==> config.mk <==
export PLATFORM = ihp-sg13g2
export DESIGN_NAME = args_arb_mux
export DESIGN_NICKNAME = d
export VERILOG_FILES = /design/src/rtl/args_arb_mux.sv
export SDC_FILE = /design/constraint.sdc
export NUM_CORES = 1
export LEC_CHECK = 0
export ABC_CLOCK_PERIOD_IN_PS = 1800
export BUFFER_PORTS_ARGS = -buffer_cell sg13g2_buf_4
export CORE_AREA = 18 18 83 86
export DETAILED_ROUTE_END_ITERATION = 10
export DIE_AREA = 0 0 101 104
export PLACE_DENSITY = 0.86
export SETUP_SLACK_MARGIN = 0.2
export SLEW_MARGIN = 20
export SYNTH_ARGS = -nofsm -noshare
export SYNTH_HDL_FRONTEND = slang
export SYNTH_SLANG_ARGS = --single-unit
==> constraint.sdc <==
create_clock -name clk -period 1.8 [get_ports clk]
set_input_delay 0.09 -clock clk [delete_from_list [all_inputs] [get_ports clk]]
set_output_delay 0.09 -clock clk [all_outputs]
set_load 0.02 [all_outputs]
==> src/rtl/args_arb_mux.sv <==
// Registered N-to-1 argument multiplexer with valid/ready handshake, packet locking,
// and either select-driven (MODE=0) or round-robin (MODE=1) channel grant.
module args_arb_mux #(
  parameter int W    = 10,
  parameter int N    = 4,
  parameter int MODE = 0
) (
  input  logic                 clk,
  input  logic                 rst,
  input  logic [$clog2(N)-1:0] sel,
  input  logic [W*N-1:0]       in_data,
  input  logic [N-1:0]         in_valid,
  input  logic [N-1:0]         in_last,
  output logic [N-1:0]         in_ready,
  output logic [W-1:0]         out_data,
  output logic                 out_valid,
  output logic                 out_last,
  output logic [$clog2(N)-1:0] out_ch,
  input  logic                 out_ready
);

  localparam int SW = $clog2(N);

  logic [W-1:0]  out_data_q,  out_data_d;
  logic          out_valid_q, out_valid_d;
  logic          out_last_q,  out_last_d;
  logic [SW-1:0] out_ch_q,    out_ch_d;
  logic          lock_q,      lock_d;
  logic [SW-1:0] lock_ch_q,   lock_ch_d;
  logic [SW-1:0] ptr_q,       ptr_d;

  logic [SW-1:0] grant_s;
  logic          grant_valid_s;
  logic          load_s;
  logic          accept_s;
  logic [W-1:0]  grant_data_s;
  logic          grant_last_s;
  logic [N-1:0]  in_ready_s;
  logic          found_s;
  int            idx_s;

  // Grant selection: a held lock overrides both sel and arbitration.
  always_comb begin
    grant_s       = '0;
    grant_valid_s = 1'b0;
    found_s       = 1'b0;
    idx_s         = 0;
    if (lock_q) begin
      grant_s       = lock_ch_q;
      grant_valid_s = 1'b1;
    end else if (MODE == 0) begin
      if (32'(sel) < N) begin
        grant_s       = sel;
        grant_valid_s = 1'b1;
      end else begin
        grant_valid_s = 1'b0;
      end
    end else begin
      // Search starts just past the last channel that finished a packet.
      for (int k = 1; k <= N; k++) begin
        idx_s = (int'(ptr_q) + k) % N;
        if (!found_s && in_valid[idx_s]) begin
          grant_s = idx_s[SW-1:0];
          found_s = 1'b1;
        end else begin
          found_s = found_s;
        end
      end
      grant_valid_s = found_s;
    end
  end

  // Handshake and datapath mux of the granted channel.
  always_comb begin
    load_s       = ~out_valid_q | out_ready;
    in_ready_s   = '0;
    grant_data_s = '0;
    grant_last_s = 1'b0;
    for (int i = 0; i < N; i++) begin
      if (grant_s == SW'(i)) begin
        in_ready_s[i] = load_s & grant_valid_s & ~rst;
        grant_data_s  = in_data[i*W +: W];
        grant_last_s  = in_last[i];
      end else begin
        in_ready_s[i] = 1'b0;
      end
    end
    accept_s = |(in_valid & in_ready_s);
  end

  // Next-state for output register, lock and round-robin pointer.
  always_comb begin
    out_data_d  = out_data_q;
    out_valid_d = out_valid_q;
    out_last_d  = out_last_q;
    out_ch_d    = out_ch_q;
    lock_d      = lock_q;
    lock_ch_d   = lock_ch_q;
    ptr_d       = ptr_q;
    if (accept_s) begin
      out_data_d  = grant_data_s;
      out_last_d  = grant_last_s;
      out_ch_d    = grant_s;
      out_valid_d = 1'b1;
      if (grant_last_s) begin
        lock_d = 1'b0;
        if (MODE == 1) begin
          ptr_d = grant_s;
        end else begin
          ptr_d = ptr_q;
        end
      end else begin
        lock_d    = 1'b1;
        lock_ch_d = grant_s;
      end
    end else if (out_valid_q && out_ready) begin
      out_valid_d = 1'b0;
    end else begin
      out_valid_d = out_valid_q;
    end
  end

  // State registers with synchronous reset.
  always_ff @(posedge clk) begin
    if (rst) begin
      out_data_q  <= '0;
      out_valid_q <= 1'b0;
      out_last_q  <= 1'b0;
      out_ch_q    <= '0;
      lock_q      <= 1'b0;
      lock_ch_q   <= '0;
      ptr_q       <= SW'(N - 1);
    end else begin
      out_data_q  <= out_data_d;
      out_valid_q <= out_valid_d;
      out_last_q  <= out_last_d;
      out_ch_q    <= out_ch_d;
      lock_q      <= lock_d;
      lock_ch_q   <= lock_ch_d;
      ptr_q       <= ptr_d;
    end
  end

  assign in_ready  = in_ready_s;
  assign out_data  = out_data_q;
  assign out_valid = out_valid_q;
  assign out_last  = out_last_q;
  assign out_ch    = out_ch_q;

endmodule

==> results.yml, run 1 <==
critical_path:
  startpoint_type: "register"
  r2r-end: "out_data[8]$_SDFFE_PP0P_"
  crit_buf_inv: 1
  setup.worst_path.class: "register to register"
  cp-end-kind: "register"
  r2r_setup_slack_ps: 360
  cp.arrival_ps: 1500
  worstPathCellList: "mux2_2, mux4_1, nor2b_2, buf_1, nand2_1, a21oi_1"
  slowest_delay_ps: 250
  slowest_stage: "mux2_2"
  worstRegToRegCells: 6
  cp_data_required_time_ps: 1860
  worstReg2RegStart: "lock_q$_SDFFE_PP0P_"
  crit_fanout: 8
  crit_family: "multiplexers"
hold_path:
  hold_end: "out_data[0]$_SDFFE_PP0P_"
  holdCritPathClass: "input port to register"
  hp-start: "rst"
  min_path_cells: 2
timing:
  finalHoldViolCount: 0
  skew_ps: 7.66
  drv_slew: 0
  setup_violations: 0
  slew-limit-headroom_pct: 84.9
  fmax_ghz: 0.696
  rsz0062_at_grt: "false"
  tns_ps: 0
  layout_min_cycle_time_ps: 1440
  worst_pin_slew_ps: 378
  period_share_pct: 79.8
  drv_fanout: 0
power:
  p_per_area_nw_per_um2: 321
  ir_drop_mv: 2.02
  power.leakage_nw: 91.0
drt:
  firstDrtPassIters: 4
  vias_per_cell: 5.28
  drt-metal2-wl_mm: 3.44
  metal3WireLength_mm: 2.05
  ant_nets: 0
  drc_errors: 0
  drt_iter0_markers: 58
  drt_wl_total_mm: 5.56
  vias: 1055
  wl_metal4_um: 78
  post_drt_wl_per_cell_um: 27.8
cells_and_area:
  fin_util_pct: 76.8
  ff_latch_area_um2: 833
  n_fill_cell: 163
  antenna_cells: 0
  final_common_cell: "buf_4"
  syn_to_final_growth_pct: 55.7
  drive_gt1_share_pct: 39.5
  fin_nets: 252
  final_cell_mix: "70 x buf_4, 23 x nand2_1, 17 x dfrbpq_1, 17 x tiehi, 13 x a21oi_1"
  multiInputGateArea_um2: 1050
yosys:
  synth_xor_area_share_pct: 0
  avgSynthCellArea_um2: 19.2
  synth_ff_type: "dfrbpq_1"
  ys_ff_latch: 17
  synth_compound_area_share_pct: 8.37
  yosysSeqAreaShare_pct: 40.9
  synth_cells: 106
  yosys.area_share.simple_pct: 15.6
  synth_warnings: 1
  netlist_area_um2: 2040
  synth.distinct_cells: 21
  synth_mux_area_share_pct: 27.8
  synth_comb_area_leader: "multiplexers"
clock_network:
  clkSinkCount: 17
  clockRootBuffer: "buf_2"
  hold_buffers: 0
  cts_buffers: 5
  htree_levels: 2
  cts_tree: "done"
  path_clk_slew_ps: 60
  clk_latency_ps: 190
  post-cts-setup-buffers: 0
  cts_max_path_buffers: 2
  cts_resized: 0
global_routing:
  grt_pass1_vias: 1205
  grt_pass1_wl_mm: 8.68
  grt_use_total_pct: 7.70
  antenna_found_initial: 0
  grt_max_degree: 9
  grt.overflow.total: 0
flow_run:
  drv_cap: 0
placement:
  io_buffer_count: 70
  gp_congestion: 0.582
  dp_hpwl_mm: 4.91
run_status:
  outcome: "finished clean"
floorplanning:
  die_w_um: 101
  tapCellCount: 0
  dieArea_um2: 10500
  ios: 71
  die_h_um: 104
  start_util_pct: 49.3
  row_count: 17
  core_um2: 4130
## Yosys cell counts, types with 2 or more instances
library cell / n / area share (%)
nand2_1: 23 / 8.2
dfrbpq_1: 17 / 41
a21oi_1: 13 / 5.8
mux4_1: 11 / 21
mux2_1: 7 / 6.2
inv_1: 5 / 1.3
nor2_1: 5 / 1.8
nor3_1: 5 / 2.2
buf_1: 3 / 1.1
buf_8: 3 / 3.5
a221oi_1: 2 / 1.4
nand2b_1: 2 / 0.89
nand2b_2: 2 / 1.4
## area by class of cell
| type | instances | area share (%) |
|---|---|---|
| clock inverter | 3 | 0.515 |
| timing repair buffer | 78 | 33.8 |
| sequential | 17 | 26.2 |
| multi-input combinational | 75 | 33.2 |
| tie | 17 | 3.89 |
| inverter | 5 | 0.858 |
| clock buffer | 5 | 1.43 |
## flip-flops by register name (all words and copies together), names as in the netlist
register,flops
out_data,10
lock_ch_q,2
out_ch,2
lock_q,1
out_last,1
out_valid,1
## stage by stage
step | power, mW | worst slack, ps | hold slack [ps] | instance area, µm² | instances
3_5_place_dp | 0.879 | 402 | 229 | 3110 | 192
5_1_grt | 1.07 | 256 | 6.60 | 3170 | 200
4_1_cts | 1.02 | 370 | 24.7 | 3170 | 200
3_3_place_gp | 0.869 | 505 | 228 | 3110 | 192
6_report | 1.02 | 364 | 36.4 | 3170 | 200
2_1_floorplan | 0.759 | 693 | 264 | 2150 | 122
## worst max-delay path by stage
| stage | startpoint | to | slack, ps | cells past startpoint |
|---|---|---|---|---|
| 3_5_place_dp | lock_q$_SDFFE_PP0P_ | out_data[3]$_SDFFE_PP0P_ | 400 | 6 |
| 3_3_place_gp | lock_q$_SDFFE_PP0P_ | out_data[2]$_SDFFE_PP0P_ | 500 | 6 |
| 4_1_cts | lock_q$_SDFFE_PP0P_ | out_data[8]$_SDFFE_PP0P_ | 370 | 6 |
| 6_report | lock_q$_SDFFE_PP0P_ | out_data[8]$_SDFFE_PP0P_ | 360 | 6 |
| 2_1_floorplan | lock_q$_SDFFE_PP0P_ | out_data[1]$_SDFFE_PP0P_ | 690 | 6 |
| 5_1_grt | lock_q$_SDFFE_PP0P_ | out_data[1]$_SDFFE_PP0P_ | 260 | 6 |
## cell families (layout without fill, tap and decap cells)
logic type | Yosys count | count (layout)
buffers and inverters | 13 | 91
and+or+nand+nor | 39 | 39
muxes | 19 | 19
AOI/OAI and AO/OA | 17 | 17
other | 1 | 17
DFF | 17 | 17
## where the power goes
part | internal, mW | switching, mW
clock | 0.0602 | 0.0886
combinational | 0.183 | 0.121
sequential | 0.553 | 0.0131
total | 0.796 | 0.223
## worst register-to-register path, stage delays in order (launching register included)
cell	delay, ps
dfrbpq_1	220
mux2_2	250
mux4_1	250
nor2b_2	210
buf_1	200
nand2_1	90
a21oi_1	80
## layer usage
metal,vias up,share of wire [%],GRT usage (%)
Metal3,18,37,9.93
Metal4,0,1.4,0
Metal1,570,-,-
Metal2,467,62,22.9
Metal5,-,0,0
No activity file was read; power rests on OpenSTA's default activity.
==> inputs of run 2 (changes only) <==
ABC_AREA = 1   (was not set)
ABC_CLOCK_PERIOD_IN_PS = 1300   (was 1800)
CORE_AREA = 18 18 89 92   (was 18 18 83 86)
DIE_AREA = 0 0 107 110   (was 0 0 101 104)
PLACE_DENSITY = 0.77   (was 0.86)
clock period = 1.3 ns   (was 1.8 ns; I/O delays follow)
==> run 2 against run 1 <==
- setup slack lost 220 ps
- critical path depth grew 4
- wire length grew 9.5%
- synthesized cell count grew 41%
- clock power grew 87%
- via count grew 27%
- total power grew 66%
- critical endpoint is now out_data[4]$_SDFFE_PP0P_
- final area grew 11%
- sequential share of layout area shrank 2.6 points
- worst hold slack lost 12 ps
- non-clock buffer count grew 14
- cell count grew 31%
- largest cell class unchanged
==> results.yml, run 2 <==
run_status:
  outcome: "finished clean"
yosys:
  ys_top_cells_by_count: "21 x nor2b_1, 17 x dfrbpq_1, 16 x a22oi_1"
  yosysMostFrequentCell: "nor2b_1"
  synth_area_leader_cell: "dfrbpq_1"
  yosysSeqAreaShare_pct: 40.7
  synth.distinct_cells: 18
  synth_cells: 149
  ys_ff_latch: 17
  synth.area.top_cells: "dfrbpq_1 41%, nor2b_1 9.3%, a22oi_1 8.5%"
  avgSynthCellArea_um2: 13.7
  netlist_area_um2: 2050
  synth_warnings: 1
  synth_ff_type: "dfrbpq_1"
  synth_top_area_share_pct: 40.7
drt:
  vias_per_cell: 5.13
  highest_layer: "Metal4"
  vias: 1344
  metal3WireLength_mm: 2.38
  firstDrtPassIters: 4
  drt_iter0_markers: 86
  wl_metal4_um: 297
  drt-metal2-wl_mm: 3.41
  drt_wl_total_mm: 6.09
  post_drt_wl_per_cell_um: 23.2
  ant_nets: 0
  drc_errors: 0
critical_path:
  startpoint_type: "register"
  cp-end-kind: "register"
  critPathMostFrequentCell: "nand2_2"
  crit_fanout: 6
  slowest_stage: "dfrbpq_2"
  cp.arrival_ps: 1220
  slowest_delay_ps: 230
  worstPathCellList: "nand2_1, nand2_2, nand2_2, nor3_2, nor2_2, nand2_2, buf_8, buf_16, nand3_1, nor2b_1"
  crit_buf_inv: 2
  crit_family: "simple AND/OR/NAND/NOR gates"
  cp_data_required_time_ps: 1360
  setup.worst_path.class: "register to register"
clock_network:
  htree_levels: 2
  cts_tree: "done"
  clockRootBuffer: "buf_4"
  cts_buffers: 5
  clkSinkCount: 17
  cts_max_path_buffers: 2
  clk_latency_ps: 190
  path_clk_slew_ps: 40
global_routing:
  grt_pass1_vias: 1345
  grt_pass1_wl_mm: 9.14
  antenna_found_initial: 0
  grt_use_total_pct: 7.21
  grt.overflow.total: 0
  grt_max_degree: 9
cells_and_area:
  final_common_cell: "buf_4"
  drive_gt1_share_pct: 43.1
  antenna_cells: 0
  fin_nets: 314
  syn_to_final_growth_pct: 72.0
  n_fill_cell: 262
  largest_reg_flops: 10
  layout.cells.non_filler: 262
  final_cell_mix: "75 x buf_4, 21 x nor2b_1, 17 x tiehi, 16 x a22oi_1, 16 x dfrbpq_1"
power:
  combPwrFrac_pct: 34.3
  p_sw_mw: 0.426
  power.leakage_nw: 125
  power_frac_seq_pct: 49.2
  ir_drop_mv: 2.89
  p_per_area_nw_per_um2: 480
  sw_frac_of_total_pct: 25.2
  intPower_mw: 1.27
  clkPwrFrac_pct: 16.5
  power_mw: 1.69
timing:
  skew_ps: 6.41
  fmax_ghz: 0.863
  layout_min_cycle_time_ps: 1160
  drv_slew: 0
  tns_ps: 0
  rsz0062_at_grt: "true"
  drv_fanout: 0
  period_share_pct: 89.2
  finalHoldViolCount: 0
  slew-limit-headroom_pct: 88.5
  postLayoutSetupSlackWorst_ps: 141
  worst_hold_slack_ps: 24.1
  worst_pin_slew_ps: 288
  setup_violations: 0
floorplanning:
  dieArea_um2: 11800
  die_w_um: 107
  die_h_um: 110
  start_util_pct: 40.4
  row_count: 19
  tapCellCount: 0
  ios: 71
  core_um2: 5070
flow_run:
  drv_cap: 0
placement:
  dp_slack_ps: 50.1
  gp_congestion: 0.528
  io_buffer_count: 70
  dp_hpwl_mm: 4.98
  place_inst: 242
hold_path:
  holdCritPathClass: "input port to register"
==> run 2: cell count changes after synthesis, moves of 8 or more <==
| cell | delta |
|---|---|
| nor2b_1 | +21 |
| a22oi_1 | +15 |
| nand2_2 | +13 |
| nand3_1 | +13 |
| o21ai_1 | +13 |
| mux4_1 | -11 |
| a21oi_1 | -10 |
| nand2_1 | -10 |
| inv_1 | +8 |
==> run 2: area by class of cell <==
| class | instances | area, µm² | share of cell area [%] |
|---|---|---|---|
| sequential | 17 | 835 | 23.7 |
| tie | 17 | 123 | 3.50 |
| inverter | 14 | 85.3 | 2.42 |
| clock inverter | 3 | 16.3 | 0.463 |
| multi-input combinational | 114 | 1090 | 30.9 |
| timing repair buffer | 92 | 1300 | 37.0 |
| clock buffer | 5 | 72.6 | 2.06 |
==> run 2: kinds of logic after synthesis <==
family / share of synthesized area (%)
compound gates: 15.6
buf+inv: 6.73
flops: 40.7
other cells: 0.354
simple gates: 36.7
==> run 2: path summary, 6_finish.rpt <==
| path | startpoint | endpoint | slack, ps | depth (start not counted) |
|---|---|---|---|---|
| worst max-delay path | lock_q$_SDFFE_PP0P_ | out_data[4]$_SDFFE_PP0P_ | 140 | 10 |
| worst min-delay path | rst | out_valid$_SDFFE_PP0P_ | 20 | 2 |
| worst max register to register | lock_q$_SDFFE_PP0P_ | out_data[4]$_SDFFE_PP0P_ | 140 | 10 |
| worst min register to register | out_ch[1]$_SDFFE_PP0P_ | out_ch[1]$_SDFFE_PP0P_ | 310 | 2 |
==> run 2: power groups by stage <==
stage	logic (mW)	registers [mW]	clock network, mW
5_1_grt	0.627	0.838	0.310
3_5_place_dp	0.493	0.839	0
6_report	0.580	0.832	0.279
4_1_cts	0.558	0.832	0.289
3_3_place_gp	0.487	0.839	0
2_1_floorplan	0.239	0.865	0
==> run 2: per-stage QoR <==
step	area, µm²	util (%)
final	3520	69.5
after global routing	3520	69.5
after CTS	3460	68.3
after detailed placement	3220	63.4
after global placement	3220	63.4
after floorplan	2160	-
==> run 2: worst reg2reg max path: stages, from the launching register on <==
cell      delay, ps
dfrbpq_2        230
nand2_1          80
nand2_2          80
nand2_2          90
nor3_2          120
nor2_2           60
nand2_2          40
buf_8            90
buf_16           80
nand3_1          80
nor2b_1          90
==> run 2: metal layers <==
| metal | up-vias | global-route usage (%) |
|---|---|---|
| Metal4 | 0 | 0 |
| Metal3 | 41 | 10.4 |
| Metal5 | - | 0 |
| Metal2 | 582 | 19.3 |
| Metal1 | 721 | - |
==> run 2: what timing repair did <==
action / CTS / global route
pin swaps: 3 / 3
setup buffers: 5 / 7
resized for setup: 15 / 4
endpoints found under the hold margin: 0 / 0
hold buffers: 0 / 0
cloned: 0 / 0
setup endpoints to repair: 17 / 20
==> inputs of run 3 (changes only) <==
ABC_AREA = not set   (was 1)
PLACE_DENSITY = 0.76   (was 0.77)
==> run 3 against run 2 <==
- sequential cell count is the same
- cell count fell by 18%
- critical path depth is 4 lower
- die area stayed put
- final area is 2.0% higher
- global-route usage decreased by 0.20 points
- via count is 15% lower
- combinational power down 7.6%
- clock skew decreased by 5.0 ps
- total power decreased by 5.2%
- core utilization increased by 1.4 points
- non-clock buffer count stayed put
- critical path type unchanged
- largest power group unchanged
==> results.yml, run 3 (synthesized netlist as in run 1, its figures left out) <==
run_status:
  outcome: "finished clean"
floorplanning:
  ios: 71
  die_w_um: 107
  tapCellCount: 0
  die_h_um: 110
  dieArea_um2: 11800
  row_count: 19
  core_um2: 5070
  start_util_pct: 40.2
critical_path:
  worstReg2RegStart: "lock_q$_SDFFE_PP0P_"
  setup.worst_path.class: "register to register"
  cp.arrival_ps: 1290
  startpoint_type: "register"
  crit_fanout: 5
  crit_path_start: "lock_q$_SDFFE_PP0P_"
  cp_data_required_time_ps: 1380
  cp-end-kind: "register"
timing:
  tns_ps: 0
  skew_ps: 1.37
  slew-limit-headroom_pct: 89.8
  drv_slew: 0
  worst_pin_slew_ps: 256
  drv_fanout: 0
  rsz0062_at_grt: "true"
  setup_violations: 0
  period_share_pct: 93.6
  layout_min_cycle_time_ps: 1220
  fmax_ghz: 0.822
  finalHoldViolCount: 0
cells_and_area:
  final_cell_mix: "76 x buf_4, 17 x tiehi, 16 x dfrbpq_1, 12 x nand2_1"
  drive_gt1_share_pct: 56.5
  layout.cells.non_filler: 214
  final_common_cell: "buf_4"
  antenna_cells: 0
  fin_util_pct: 70.9
  syn_to_final_growth_pct: 76.3
  fin_nets: 266
  largest_reg_flops: 10
clock_network:
  cts_tree: "done"
  path_clk_slew_ps: 40
  clk_latency_ps: 190
  clkSinkCount: 17
  htree_levels: 2
  hold_buffers: 0
  cts_max_path_buffers: 2
  cts_buffers: 5
  clockRootBuffer: "buf_4"
power:
  combPwrFrac_pct: 33.5
  intPower_mw: 1.25
  p_per_area_nw_per_um2: 446
  sw_frac_of_total_pct: 22.3
  power_mw: 1.60
  power_frac_seq_pct: 49.3
  power.leakage_nw: 131
  ir_drop_mv: 3.36
  p_sw_mw: 0.357
  clkPwrFrac_pct: 17.3
hold_path:
  hp-start: "rst"
  holdCritPathClass: "input port to register"
drt:
  firstDrtPassIters: 4
  drt_wl_total_mm: 6.04
  drt_iter0_markers: 57
  drc_errors: 0
  ant_nets: 0
  post_drt_wl_per_cell_um: 28.2
  vias_per_cell: 5.35
  vias: 1145
placement:
  place_inst: 195
  io_buffer_count: 70
  dp_hpwl_mm: 4.70
  gp_congestion: 0.566
global_routing:
  grt_max_degree: 9
  grt_pass1_wl_mm: 8.82
  antenna_found_initial: 0
  grt_use_total_pct: 7.02
  grt_pass1_vias: 1281
  grt.overflow.total: 0
flow_run:
  drv_cap: 0
## run 3: layout make-up
class | count | area, µm²
Clock buffer | 5 | 72.6
Clock inverter | 3 | 16.3
Fill cell | 221 | 1480
Inverter | 5 | 27.2
Multi-Input combinational cell | 75 | 1180
Sequential cell | 17 | 835
Tie cell | 17 | 123
Timing Repair Buffer | 92 | 1340
## run 3: path summary, 6_finish.rpt
check                                                 to  slack [ps]  cells past startpoint
worst max-delay path                 lock_q$_SDFFE_PP0P_          80                      6
worst max register to register       lock_q$_SDFFE_PP0P_          80                      6
worst min register to register  out_data[7]$_SDFFE_PP0P_         310                      2
worst min-delay path               out_last$_SDFFE_PP0P_          20                      2
## run 3: routing by layer
layer   wire length [µm]  GRT usage, %
Metal3              2520          10.8
Metal5                 0             0
Metal4               188             0
Metal2              3340          17.9
## run 3: timing repair
item / CTS / global route
pin swaps: 4 / 5
setup buffers: 7 / 4
resized for setup: 33 / 15
endpoints found under the setup margin: 20 / 21
## run 3: critical path, stage by stage (launching register included)
cell and delay [ps]:
dfrbpq_2 200, mux2_2 190, mux4_1 210, nor2b_2 200, buf_2 140, nand2_2 70
and2_1 80
## run 3: through the flow
stage          hold WS, ps  worst slack (ps)  instance area, µm²
6_report              23.8              83.2                3590
5_1_grt               15.5              32.2                3590
4_1_cts               18.7              99.3                3460
3_5_place_dp           220              66.1                3140
3_3_place_gp           213              95.9                3140
2_1_floorplan          239               207                2160
## run 3: power by group through the flow
stage	Combinational [mW]	Sequential (mW)	Clock (mW)
floorplan	0.240	0.813	0
global placement	0.417	0.796	0
detailed placement	0.424	0.798	0
CTS	0.490	0.790	0.282
global route	0.567	0.793	0.309
finish	0.536	0.790	0.277
